### src/rtl/mem_arb_pkg.sv
// Shared types for the memory round-robin arbiter.
// State encoding and index-width helper.
package mem_arb_pkg;

  localparam logic [1:0] ST_IDLE_ENC  = 2'd0;
  localparam logic [1:0] ST_ISSUE_ENC = 2'd1;
  localparam logic [1:0] ST_WAIT_ENC  = 2'd2;

  typedef enum logic [1:0] {
    ST_IDLE  = ST_IDLE_ENC,
    ST_ISSUE = ST_ISSUE_ENC,
    ST_WAIT  = ST_WAIT_ENC
  } state_t;

  function automatic int idx_w(input int n);
    return (n <= 2) ? 1 : $clog2(n);
  endfunction

endpackage

### src/rtl/mem_rr_arbiter_rr_arbiter.sv
// Rotating-priority pick: first valid requester at or above ptr,
// wrapping around; one-hot grant plus binary index.
module rr_arbiter
  import mem_arb_pkg::*;
#(
  parameter int NUM_REQ = 4,
  parameter int IDX_W   = idx_w(NUM_REQ)
) (
  input  logic [NUM_REQ-1:0] req,
  input  logic [IDX_W-1:0]   ptr,
  output logic [NUM_REQ-1:0] gnt,
  output logic [IDX_W-1:0]   idx,
  output logic               any
);

  int              c;
  logic [IDX_W-1:0] ci;

  always_comb begin
    gnt = '0;
    idx = '0;
    any = 1'b0;
    c   = 0;
    ci  = '0;
    for (int i = 0; i < NUM_REQ; i++) begin
      c = int'(ptr) + i;
      if (c >= NUM_REQ) c = c - NUM_REQ;
      ci = IDX_W'(c);
      if (!any && req[ci]) begin
        any     = 1'b1;
        gnt[ci] = 1'b1;
        idx     = ci;
      end
    end
  end

endmodule

### src/rtl/mem_rr_arbiter.sv
// Round-robin sequencer sharing one single-port memory.
// Optional watchdog abort enabled by MEM_ARB_TIMEOUT_EN.
module mem_rr_arbiter
  import mem_arb_pkg::*;
#(
  parameter int NUM_REQ        = 4,
  parameter int DATA_WIDTH     = 32,
  parameter int ADDR_WIDTH     = 10,
  parameter int TIMEOUT_CYCLES = 255
) (
  input  logic                          clk,
  input  logic                          rst_n,
  input  logic [NUM_REQ-1:0]            req_valid,
  input  logic [NUM_REQ-1:0]            req_write,
  input  logic [NUM_REQ*ADDR_WIDTH-1:0] req_addr,
  input  logic [NUM_REQ*DATA_WIDTH-1:0] req_wdata,
  output logic [NUM_REQ-1:0]            req_ready,
  output logic [NUM_REQ-1:0]            rsp_valid,
  output logic [DATA_WIDTH-1:0]         rsp_rdata,
  output logic                          rsp_err,
  output logic                          mem_wr_en,
  output logic                          mem_rd_en,
  output logic [ADDR_WIDTH-1:0]         mem_addr,
  output logic [DATA_WIDTH-1:0]         mem_wr_data,
  input  logic [DATA_WIDTH-1:0]         mem_rd_data,
  input  logic                          mem_ready,
  output logic                          busy
);

  localparam int IDX_W = idx_w(NUM_REQ);

  state_t               state_q, state_d;
  logic [NUM_REQ-1:0]   gnt, gnt_q, rsp_valid_q;
  logic [IDX_W-1:0]     gnt_idx, rr_ptr;
  logic                 any;
  logic                 wr_q;
  logic [ADDR_WIDTH-1:0] addr_q;
  logic [DATA_WIDTH-1:0] wdata_q, rdata_q;
  logic                 accept, done, tmo;

  rr_arbiter #(
    .NUM_REQ (NUM_REQ),
    .IDX_W   (IDX_W)
  ) u_rr (
    .req (req_valid),
    .ptr (rr_ptr),
    .gnt (gnt),
    .idx (gnt_idx),
    .any (any)
  );

  assign accept = (state_q == ST_IDLE) && any;
  assign done   = (state_q == ST_WAIT) && mem_ready;

`ifdef MEM_ARB_TIMEOUT_EN
  localparam int CNT_W = $clog2(TIMEOUT_CYCLES + 1);
  logic [CNT_W-1:0] cnt_q;
  logic             err_q;

  assign tmo = (state_q == ST_WAIT) && !mem_ready &&
               (cnt_q == CNT_W'(TIMEOUT_CYCLES - 1));

  // Counter clears in ISSUE so it measures WAIT cycles only.
  always_ff @(posedge clk or negedge rst_n) begin
    if (!rst_n) begin
      cnt_q <= '0;
      err_q <= 1'b0;
    end else begin
      err_q <= tmo;
      if (state_q == ST_ISSUE)
        cnt_q <= '0;
      else if (state_q == ST_WAIT)
        cnt_q <= cnt_q + 1'b1;
    end
  end

  assign rsp_err = err_q;
`else
  assign tmo     = 1'b0;
  assign rsp_err = 1'b0;
`endif

  always_ff @(posedge clk or negedge rst_n) begin
    if (!rst_n) state_q <= ST_IDLE;
    else        state_q <= state_d;
  end

  always_comb begin
    state_d = state_q;
    unique case (state_q)
      ST_IDLE:  if (any) state_d = ST_ISSUE;
      ST_ISSUE: state_d = ST_WAIT;
      ST_WAIT:  if (mem_ready || tmo) state_d = ST_IDLE;
      default:  state_d = ST_IDLE;
    endcase
  end

  always_comb begin
    req_ready = '0;
    mem_wr_en = 1'b0;
    mem_rd_en = 1'b0;
    busy      = 1'b0;
    unique case (1'b1)
      (state_q == ST_IDLE):  req_ready = gnt;
      (state_q == ST_ISSUE): begin
        mem_wr_en = wr_q;
        mem_rd_en = !wr_q;
        busy      = 1'b1;
      end
      (state_q == ST_WAIT):  busy = 1'b1;
      default: ;
    endcase
  end

  always_ff @(posedge clk or negedge rst_n) begin
    if (!rst_n) begin
      gnt_q       <= '0;
      rr_ptr      <= '0;
      wr_q        <= 1'b0;
      addr_q      <= '0;
      wdata_q     <= '0;
      rdata_q     <= '0;
      rsp_valid_q <= '0;
    end else begin
      rsp_valid_q <= '0;
      if (accept) begin
        gnt_q   <= gnt;
        wr_q    <= req_write[gnt_idx];
        addr_q  <= req_addr[int'(gnt_idx)*ADDR_WIDTH +: ADDR_WIDTH];
        wdata_q <= req_wdata[int'(gnt_idx)*DATA_WIDTH +: DATA_WIDTH];
        rr_ptr  <= (gnt_idx == IDX_W'(NUM_REQ - 1)) ? '0
                 : gnt_idx + 1'b1;
      end
      if (done || tmo) rsp_valid_q <= gnt_q;
      if (done && !wr_q) rdata_q <= mem_rd_data;
    end
  end

  assign rsp_valid   = rsp_valid_q;
  assign rsp_rdata   = rdata_q;
  assign mem_addr    = addr_q;
  assign mem_wr_data = wdata_q;

endmodule

### config.mk
export PLATFORM = ihp-sg13g2
export DESIGN_NAME = mem_rr_arbiter
export DESIGN_NICKNAME = d
export VERILOG_FILES = /design/src/rtl/mem_arb_pkg.sv /design/src/rtl/mem_rr_arbiter_rr_arbiter.sv /design/src/rtl/mem_rr_arbiter.sv
export SDC_FILE = /design/constraint.sdc
export NUM_CORES = 1
export LEC_CHECK = 0
export ABC_AREA = 1
export BUFFER_PORTS_ARGS = -buffer_cell sg13g2_buf_1
export CAP_MARGIN = 20
export CORE_MARGIN = 35
export CORE_UTILIZATION = 43
export CTS_BUF_LIST = sg13g2_buf_16
export CTS_CLUSTER_DIAMETER = 100
export DETAILED_ROUTE_END_ITERATION = 10
export PLACE_DENSITY = 0.72
export SLEW_MARGIN = 20
export SYNTH_ARGS = -nofsm -noshare
export SYNTH_HDL_FRONTEND = slang
export SYNTH_SLANG_ARGS = --single-unit
### constraint.sdc
create_clock -name clk -period 1.74 [get_ports clk]
set_input_delay 0.174 -clock clk [delete_from_list [all_inputs] [get_ports clk]]
set_output_delay 0.174 -clock clk [all_outputs]
set_load 0.02 [all_outputs]
# Word-level counts from Yosys, hierarchy flattened
# Index checks and enable logic that the tools add are counted.
# totals
elab_cells,100
register_bits,87
input_bits,211
output_inout_bits,86
# op_classes
bitwise_logic,3
order_cmp,13
mux,43
mul,1
shift,2
n_addsub,8
eq_ne,5
reduce_logical,17
# op_table
op,n
$shiftx A128 B8 Y32,1
$shiftx A40 B7 Y10,1
$mux W4,6
$mux W2,11
$mux W1,16
$lt A2 B3 Y1 const B,5
$or A4 B4 Y4,3
$bmux W1 S2,5
$logic_and A1 B1 Y1,10
$ge A3 B3 Y1 const B,3
$demux W1 S2,4
$ge A2 B1 Y1 const B,4
$sub A2 B1 Y2 const B,4
$add A2 B2 Y3 const B,2
$pmux W2 S3,1
$mul A2 B3 Y5 const B,1
$eq A2 B2 Y1 const B,2
$logic_not A1 Y1,4
$ne A2 B2 Y1 const B,2
$add A2 B1 Y3 const B,1
$ge A2 B3 Y1 const B,1
$add A2 B1 Y2 const B,1
$eq A2 B1 Y1 const B,1
$logic_not A2 Y1,1
other kinds (2),2

# Depth between registers and ports, before layout
# Gate-level depths: netlist of run 1.
# logic_depth
word_depth,16
mapped_depth,19
depth_no_buf,14

# By module
# Synthesis of run 1 repeated with hierarchy kept, for this count alone.
# hier_totals
cells_unflattened,912
area_unflattened_um2,11164.0
# modules_own_cells
module,instances,area_each_um2,cells_per_inst
mem_rr_arbiter,1,10514.4,834
rr_arbiter,1,649.6,78

# Worst setup path before layout of run 1
# No wires, ideal clock.
# synth_timing
kind,register to output
startpoint,reg rr_ptr[0]
endpoint,out req_ready[1]
path_stages_with_launch,15
arrival_time_ns,1.292
path_slack_ns,0.274
path_buffers,5
cell_sequence,dfrbpq_1 > buf_16 > buf_16 > xnor2_1 > nand2_1 > nand2_2 > nor2_2 > a21oi_2 > buf_4 > buf_4 > buf_8 > nand2b_1 > o21ai_1 > nand2_1 > inv_1
# synth_via
elab_chain_cells,15
elab_cells_between_ends,60
# synth_rtl
element,line,text
from (decl),mem_rr_arbiter.sv:34,"logic [IDX_W-1:0] gnt_idx, rr_ptr;"
from (signal assigned),mem_rr_arbiter.sv:131,rr_ptr <= (gnt_idx == IDX_W'(NUM_REQ - 1)) ? '0
branches (longest 13 deep; another with $add A2 B1 Y3),--,
$mux W4 *,mem_rr_arbiter_rr_arbiter.sv:29,if (!any && req[ci]) begin
$mux W4 *,mem_rr_arbiter.sv:103,unique case (1'b1)
to (decl),mem_rr_arbiter.sv:17,"output logic [NUM_REQ-1:0] req_ready,"
# Mark *: on every way between the ends. The select of a mux whose other input is x is not followed.

# Worst setup path in the final report of run 1
# layout_timing
startpoint,reg rr_ptr[0]
endpoint,reg wdata_q[6] (netlist: mem_wr_data[6])
# layout_via
elab_chain_cells,15
elab_cells_between_ends,39
# layout_rtl
element,line,text
branches (longest 15 deep; another with $add A2 B1 Y3),--,
to (signal assigned),mem_rr_arbiter.sv:130,wdata_q <= req_wdata[int'(gnt_idx)*DATA_WIDTH +: DATA_WIDTH];
to (decl),mem_rr_arbiter.sv:38,"logic [DATA_WIDTH-1:0] wdata_q, rdata_q;"
# Parallel ways; which one is timed is not known. The select of a mux whose other input is x is not followed.
# A chain may end at the register's enable or synchronous reset.

==> metrics.csv, run 1 <==
metric,value,unit
run status,"finished, violations left",
failing checks,fanout limit,
drc violations,0,
Final GP Congestion,0.6021,
period utilisation layout,0.9816,
Worst Tran Pin Value,0.3329,ns
Vias/cell,5.162,
Post-Synthesis Cells,845,
register area share after synthesis,0.3896,
Die Ht,229.5,um
CP Max Fanout,8,
Tap Cells,0,
"Net Count, Synth",1056,
DP Wirelength,30150,um
DRT Wirelength,35320,um
Worst-Skew Late Latency,0.22,ns
library cells used by synthesis,28,
Mean Syn Cell Area,12.95,um^2
final setup fails,0,
initial antenna violation count,0,
Nets,1451,
GR Overflow Total,0,
crit path cell chain,buf_8 -> nand2_1 -> inv_1 -> nor2_1 -> nand2_2 -> nand2_2 -> nor2_2 -> a21oi_2 -> buf_1 -> buf_1 -> buf_1 -> nand3_1 -> nand3_1 -> nand2_1 -> nand2_1 -> nand2_1,
Fmax,0.5855,GHz
Final Max Tran Viols,0,
crit-path max cell delay,0.20,ns
final-report hold violation count,0,
RSZ-0062 raised after global routing,yes,
kind of critical path,flop to flop,
Min Hold Slack,0.1467,ns
Ys Warns,1,
drt first pass iters,4,
drt wl/cell,28.32,um
drt first-iter violations,379,
Min-Delay Path Class,input port to flop,
Die Span X,229.5,um
clock sinks,87,
filler instances,1417,
CTS tree,built,
Tmin final,1.708,ns
Worst EP required,1.84,ns
Clock transition at path regs,0.03,ns
Ports,297,
max-fanout violation count,1,
"antenna viol nets, final",0,
TritonCTS Buffers,17,
Critical Path Most Common Cell,nand2_1,
Via Count,6437,
ratio of cells with drive above 1 in the final layout,0.1051,
number of diodes,0,
largest net degree at the start of global routing,17,
FF+latch area,4266,um^2
CP endpoint kind,flop,
Place WS,-0.01360,ns
htree depth,4,
vias in the first global route,6577,
Sum Neg Setup Slack,0,ns
Post-Synthesis Cell Area,10940,um^2
first-pass GRT wire length,49670,um
post-layout util,0.5854,
CP top delay family,simple AND/OR/NAND/NOR gates,
relative slew slack,0.8672,
worst reg-to-reg setup slack,0.03,ns
Max clock buf depth,2,
total global-route track usage,0.08602,
Area growth syn-to-layout,32.16,%
"FF+latch count, synth",87,
post-route worst setup slack,0.03197,ns
max cap viols,0,
Startpoint Class,flop,
slowest cell on the critical path,dfrbpq_2,
Initial Util,0.4430,
Hold Buf Count CTS,0,
port bufs,295,
core region area,24700,um^2
Die ar.,52670,um^2
Crit path buffers/inverters,5,
row count,41,
footprint of the multi-input gates,4952,um^2
Post-Route Skew,0.01596,ns
Root Buffer,buf_16,
WP data arrival,1.81,ns
repair_timing:
item,in CTS,in global routing
cloned,0,0
gates resized for setup,5,42
pin swaps,1,14
setup endpoints to repair,9,46
setup buffers,5,24
worst paths after layout:
path | end | depth (start not counted) | start
max | mem_wr_data[6] | 16 | rr_ptr[0]
min | rsp_rdata[27] | 2 | mem_rd_data[27]
max reg2reg | mem_wr_data[6] | 16 | rr_ptr[0]
min reg2reg | rsp_valid[2] | 2 | gnt_q[2]
max in group asynchronous | rsp_valid[1] | 3 | rst_n
min in group asynchronous | rsp_rdata[11] | 1 | rst_n
synth_stat cells, drive strengths merged:
library cell	instances	share of area
nand4	1	0.0010
xor2	1	0.0013
mux2	32	0.053
nand3b	1	0.0012
xnor2	1	0.0013
inv	152	0.078
dfrbpq	87	0.39
nor3	2	0.0023
nor2b	1	0.0012
nor2	17	0.013
a21oi	4	0.0038
nand3	182	0.15
nand2b	46	0.038
nand2	251	0.17
o21ai	6	0.0050
nor4	2	0.0020
tielo	1	0.00066
buf	58	0.083
registers in the layout (all words and copies together), names as in the netlist:
| signal | cells |
|---|---|
| mem_wr_data | 32 |
| rr_ptr | 2 |
| rsp_rdata | 32 |
| wr_q | 1 |
| gnt_q | 4 |
| state_q | 2 |
| mem_addr | 10 |
| rsp_valid | 4 |
metal layers:
layer   track usage  vias to the layer above  wire [um]
Metal4     0.001075                        0       1069
Metal1            -                     3460          -
Metal5            0                        -          0
Metal3       0.1277                      143      14480
Metal2       0.2257                     2834      19770
cell type report:
| type | instances | area share |
|---|---|---|
| Inverter | 152 | 0.05961 |
| Timing Repair Buffer | 434 | 0.2457 |
| Multi-Input combinational cell | 547 | 0.3425 |
| Clock buffer | 17 | 0.05333 |
| Tie cell | 1 | 0.0005019 |
| Clock inverter | 9 | 0.003388 |
| Sequential cell | 87 | 0.2950 |
placed cells by master, fill, tap and decap left out, types with 10 or more instances in the layout:
cell type,Yosys,routed
dfrbpq_1,87,85
nand2b_1,46,46
buf_2,6,38
buf_4,8,10
nand3_1,182,182
mux2_1,32,32
buf_1,25,370
inv_1,149,156
nand2_1,226,218
buf_8,14,16
nor2_1,13,11
nand2_2,25,33
buf_16,5,17
metrics by stage:
stage               cells  cell area (um^2)
global route         1247             14460
detailed placement   1193             13230
global placement     1193             13230
finish               1247             14460
floorplan             845             10940
CTS                  1224             14120
cells by family (layout without fill, tap and decap cells):
kind of cell,count (synthesis),count (layout),synth area share
and+or+nand+nor,503,503,0.3841
DFF,87,87,0.3896
other,1,1,0.0006633
muxes,32,32,0.05307
AOI/OAI and AO/OA,10,10,0.008789
xor gates and xnor gates,2,2,0.002653
buffers and inverters,210,612,0.1612
Power of run 1 is not shown: default switching activity piles up to over one toggle a cycle in this logic, so the estimate is an artifact.
==> run 2: changes to the inputs <==
--- a/config.mk
+++ b/config.mk
@@ -5,7 +5,6 @@
 export SDC_FILE = /design/constraint.sdc
 export NUM_CORES = 1
 export LEC_CHECK = 0
-export ABC_AREA = 1
 export BUFFER_PORTS_ARGS = -buffer_cell sg13g2_buf_1
 export CAP_MARGIN = 20
 export CORE_MARGIN = 35
@@ -13,7 +12,7 @@
 export CTS_BUF_LIST = sg13g2_buf_16
 export CTS_CLUSTER_DIAMETER = 100
 export DETAILED_ROUTE_END_ITERATION = 10
-export PLACE_DENSITY = 0.72
+export PLACE_DENSITY = 0.73
 export SLEW_MARGIN = 20
 export SYNTH_ARGS = -nofsm -noshare
 export SYNTH_HDL_FRONTEND = slang
==> metrics.csv, run 2 <==
metric,value,unit
"Net Count, Synth",811,
drc violations,0,
hold endpoint,rsp_rdata[3],
run status,"finished, violations left",
htree depth,4,
ratio of cells with drive above 1 in the final layout,0.08495,
"antenna viol nets, final",0,
failing checks,fanout limit,
most frequent cell after synthesis,o21ai_1,
Post-Synthesis Cells,600,
Synth top area share,0.4068,
cell internal pwr,7205,uW
# Post-CTS Setup Buffers,0,
clock sinks,87,
"area leader, netlist",dfrbpq_1,
Flop pwr share,0.404,
Min Hold Slack,0.1464,ns
CTS tree,built,
first-pass GRT wire length,47400,um
Fmax,0.6376,GHz
worst reg-to-reg setup slack,0.27,ns
Area growth syn-to-layout,26.63,%
Post-Route Skew,0.01657,ns
drt wl/cell,34.60,um
Pleak,0.7241,uW
"commonest non-fill, non-tap cells in the layout","buf_1 (407), o21ai_1 (91), dfrbpq_1 (87), nand3_1 (86), and2_1 (46)",
Die ar.,51120,um^2
Logic pwr share,0.401,
TritonCTS Buffers,17,
Vias/cell,6.001,
drt first-iter violations,368,
CP Max Fanout,8,
GR Overflow Total,0,
Die Ht,226.1,um
post-route worst setup slack,0.1715,ns
Final Max Tran Viols,0,
final-report hold violation count,0,
clock power share,0.195,
most frequent cells after synthesis,"o21ai_1 (91), dfrbpq_1 (87), nand3_1 (86), and2_1 (46), a221oi_1 (44)",
maximum vdd drop,13.91,mV
Post-Synthesis Cell Area,10480,um^2
worst reg2reg path depth,7,
power density cells,804.1,nW/um^2
Ports,297,
number of diodes,0,
Ys Warns,1,
DP Wirelength,29300,um
period utilisation layout,0.9014,
FF-to-FF End,mem_wr_data[16],
placed cells,951,
Sw Share,0.3246,
row count,40,
Die Span X,226.1,um
core region area,23590,um^2
P_sw,3464,uW
ys flop type,dfrbpq_1,
Final GP Congestion,0.6328,
Worst-Skew Late Latency,0.22,ns
RSZ-0062 raised after global routing,no,
Hold Path Depth,2,
"Cell Count, Final, Fillers Out",977,
Worst EP required,1.57,ns
Root Buffer,buf_16,
Tap Cells,0,
largest net degree at the start of global routing,17,
final setup fails,0,
vias in the first global route,6125,
"FF+latch count, synth",87,
"top cells by area, synth","dfrbpq_1 (41%), o21ai_1 (7.9%), nand3_1 (7.4%)",
drt first pass iters,5,
library cells used by synthesis,34,
register area share after synthesis,0.4068,
Clock transition at path regs,0.03,ns
CP endpoint kind,output port,
post-cts sizing count,0,
port bufs,295,
DRT Wirelength,33800,um
max cap viols,0,
"commonest non-fill, non-tap cell in the layout",buf_1,
Max clock buf depth,2,
Initial Util,0.4442,
Place WS,0.1869,ns
Sum Neg Setup Slack,0,ns
Hold Buf Count CTS,0,
Mean Syn Cell Area,17.46,um^2
worst reg2reg path startpoint,rr_ptr[1],
kind of critical path,flop to output port,
Startpoint Class,flop,
initial antenna violation count,0,
Min-Delay Path Class,input port to flop,
min-delay src,mem_rd_data[3],
Via Count,5863,
relative slew slack,0.8709,
Nets,1181,
max-fanout violation count,1,
WP data arrival,1.39,ns
Worst Tran Pin Value,0.3236,ns
Tot Pwr,10670,uW
Tmin final,1.568,ns
total global-route track usage,0.08413,
-- run 2: changes by cell type in the layout (fill, tap and decap cells not counted), moves of 10 or more --
cell	delta
nand2_1	-212
buf_1	+37
o21ai_1	+85
nand3_1	-96
a21oi_2	+39
nand2_2	-32
or3_1	+43
nand2b_1	-40
a221oi_1	+44
inv_1	-142
and2_1	+46
buf_4	-10
buf_2	-28
-- run 2: per-layer routing --
layer	share of wire	routed length, um	GRT usage	vias up
Metal4	0.029	976	0.001088	2
Metal1	-	-	-	3026
Metal5	0.000030	1	0	-
Metal2	0.44	14940	0.1796	2680
Metal3	0.53	17880	0.1575	155
-- run 2: worst max-delay path: stages (launching register included) --
cell	delay [ns]
dfrbpq_1	0.23
a21o_1	0.15
nand2_1	0.05
a21o_1	0.25
buf_8	0.15
and4_1	0.17
buf_1	0.18
-- run 2: logic make-up after synthesis --
| family | after synthesis | share of synthesized area |
|---|---|---|
| DFF | 87 | 0.4068 |
| other | 1 | 0.0006926 |
| AOI/OAI and AO/OA | 188 | 0.2090 |
| muxes | 32 | 0.05541 |
| buffers and inverters | 81 | 0.1264 |
| and+or+nand+nor | 211 | 0.2017 |
-- run 2: area by class of cell --
cell class                 count  area [um^2]
inverter                       6        38.10
tie                            1        7.258
sequential                    87         4262
multi-input combinational    431         4884
timing repair buffer         426         3257
clock inverter                 9        48.99
fill                        1332        10320
clock buffer                  17        771.1
-- run 2: worst max path at each step --
stage	startpoint	to	slack, ns	depth (start not counted)
after floorplan	req_valid[0]	gnt_q[3]	0.56	8
final	rr_ptr[1]	req_ready[3]	0.17	6
after CTS	rr_ptr[1]	req_ready[3]	0.15	6
after detailed placement	req_valid[3]	mem_wr_data[4]	0.19	10
after global routing	rr_ptr[1]	req_ready[3]	0.09	6
after global placement	req_valid[3]	mem_wr_data[4]	0.21	10
-- run 2: power groups by stage --
| stage | combinational, uW | clock (uW) | sequential [uW] |
|---|---|---|---|
| floorplan | 2840 | 0 | 4740 |
| global placement | 4250 | 0 | 4310 |
| detailed placement | 4280 | 0 | 4330 |
| CTS | 4300 | 2120 | 4310 |
| global route | 4660 | 2200 | 4380 |
| finish | 4280 | 2080 | 4310 |
-- run 2: metrics by stage --
| step | util | instance area [um^2] |
|---|---|---|
| 2_1_floorplan | - | 10480 |
| 3_3_place_gp | 0.5278 | 12450 |
| 5_1_grt | 0.5625 | 13270 |
| 4_1_cts | 0.5625 | 13270 |
| 3_5_place_dp | 0.5278 | 12450 |
| 6_report | 0.5625 | 13270 |
(Power assumes the default switching activity.)
==> run 3: changes to the inputs <==
--- a/config.mk
+++ b/config.mk
@@ -7,12 +7,15 @@
 export LEC_CHECK = 0
 export BUFFER_PORTS_ARGS = -buffer_cell sg13g2_buf_1
 export CAP_MARGIN = 20
+export CELL_PAD_IN_SITES_DETAIL_PLACEMENT = 0
+export CELL_PAD_IN_SITES_GLOBAL_PLACEMENT = 1
+export CORE_ASPECT_RATIO = 1.75
 export CORE_MARGIN = 35
-export CORE_UTILIZATION = 43
+export CORE_UTILIZATION = 38
 export CTS_BUF_LIST = sg13g2_buf_16
 export CTS_CLUSTER_DIAMETER = 100
 export DETAILED_ROUTE_END_ITERATION = 10
-export PLACE_DENSITY = 0.73
+export PLACE_DENSITY_LB_ADDON = 0.1
 export SLEW_MARGIN = 20
 export SYNTH_ARGS = -nofsm -noshare
 export SYNTH_HDL_FRONTEND = slang
==> metrics.csv, run 3 (synthesis gave the netlist of run 2 again) <==
metric,value,unit
run status,"finished, violations left",
failing checks,fanout limit,
Max clock buf depth,2,
vias in the first global route,6297,
Worst-Skew Late Latency,0.22,ns
Final Max Tran Viols,0,
GR Overflow Total,0,
max cap viols,0,
number of diodes,0,
FF-to-FF End,mem_wr_data[21],
Tap Cells,0,
Via Count,6089,
Ports,297,
post-route worst setup slack,0.2175,ns
clock sinks,87,
Hold Buf Count CTS,0,
ratio of cells with drive above 1 in the final layout,0.1039,
total global-route track usage,0.08529,
Root Buffer,buf_16,
drt first-iter violations,361,
Area growth syn-to-layout,27.08,%
RSZ-0062 raised after global routing,no,
"commonest non-fill, non-tap cells in the layout","buf_1 (393), o21ai_1 (91), dfrbpq_1 (87), nand3_1 (86), and2_1 (46)",
core region area,26990,um^2
DP Wirelength,32500,um
Worst Tran Pin Value,0.3434,ns
worst reg2reg path startpoint,rr_ptr[0],
"Cell Count, Final, Fillers Out",982,
CP Max Fanout,8,
port bufs,295,
drt wl/cell,37.98,um
hold endpoint,state_q[1],
crit path cell chain,buf_1 -> or4_1 -> buf_8 -> buf_1 -> nand2_2 -> and4_1 -> buf_1,
"commonest non-fill, non-tap cell in the layout",buf_1,
first-pass GRT wire length,52260,um
Worst EP required,1.57,ns
Critical Path Most Common Cell,buf_1,
Fmax,0.6568,GHz
Nets,1186,
row count,57,
htree depth,4,
CP endpoint kind,output port,
Die ar.,56640,um^2
final-report hold violation count,0,
Pleak,0.9294,uW
max-fanout violation count,1,
Vias/cell,6.201,
DRT Wirelength,37300,um
"antenna viol nets, final",0,
worst reg2reg path depth,8,
final setup fails,0,
drt first pass iters,5,
Initial Util,0.3882,
WP data arrival,1.35,ns
Place WS,0.1147,ns
filler instances,1634,
post-cts sizing count,0,
largest net degree at the start of global routing,17,
kind of critical path,flop to output port,
Die Span X,195.5,um
Tmin final,1.523,ns
Min-Delay Path Class,input port to flop,
Startpoint Class,flop,
Hold Path Depth,2,
maximum vdd drop,14.55,mV
TritonCTS Buffers,17,
Clock transition at path regs,0.02,ns
period utilisation layout,0.8750,
Sum Neg Setup Slack,0,ns
CTS tree,built,
Final GP Congestion,0.6230,
worst reg-to-reg setup slack,0.23,ns
relative slew slack,0.8630,
initial antenna violation count,0,
Post-Route Skew,0.005277,ns
# Post-CTS Setup Buffers,0,
slowest cell on the critical path,or4_1,
power density cells,809.7,nW/um^2
placed cells,956,
min-delay src,mem_ready,
drc violations,0,
Tot Pwr,10780,uW
crit-path max cell delay,0.24,ns
Die Ht,289.7,um
==> run 3: cell count changes in the layout (fill, tap and decap cells not counted), sizes merged <==
cell / delta
buf: +5
==> run 3: where the power goes <==
group / total (uW) / internal [uW] / switching, uW
clock: 2090 / 1420 / 670
combinational: 4370 / 1780 / 2590
sequential: 4320 / 4020 / 293
total: 10800 / 7230 / 3550
==> run 3: worst max-delay path: cells and delay by family (launching register included) <==
kind / cells / cell delay (ns)
simple gates: 3 / 0.45
buf+inv: 4 / 0.44
flops: 1 / 0.23
==> run 3: final cells by class <==
class	instances	area (um^2)	share of cell area
inverter	6	38.10	0.002861
sequential	87	4262	0.3201
tie	1	7.258	0.0005450
timing repair buffer	431	3304	0.2481
clock inverter	9	48.99	0.003679
clock buffer	17	771.1	0.05791
multi-input combinational	431	4884	0.3668
==> run 3: worst max path at each step <==
stage | startpoint | depth (start not counted) | slack, ns | to
after floorplan | req_valid[0] | 8 | 0.56 | gnt_q[3]
after global placement | req_valid[0] | 8 | 0.15 | mem_wr_data[9]
after detailed placement | req_valid[0] | 9 | 0.11 | mem_wr_data[11]
after CTS | rr_ptr[1] | 7 | 0.17 | req_ready[3]
after global routing | rr_ptr[1] | 7 | 0.11 | req_ready[3]
final | rr_ptr[1] | 7 | 0.22 | req_ready[3]
==> run 3: metrics by stage <==
step           instance area [um^2]  utilization  hold slack, ns
6_report                      13320       0.4933          0.1373
2_1_floorplan                 10480            -          0.2541
3_3_place_gp                  12490       0.4627          0.2623
5_1_grt                       13320       0.4933          0.1115
4_1_cts                       13320       0.4933          0.1117
3_5_place_dp                  12500       0.4629          0.2654
==> run 3: per-layer routing <==
layer | vias to the layer above | global-route usage | routed length, um
Metal1 | 3032 | - | -
Metal2 | 2863 | 0.1996 | 17690
Metal3 | 192 | 0.1431 | 17980
Metal4 | 2 | 0.004319 | 1576
Metal5 | - | 0 | 48
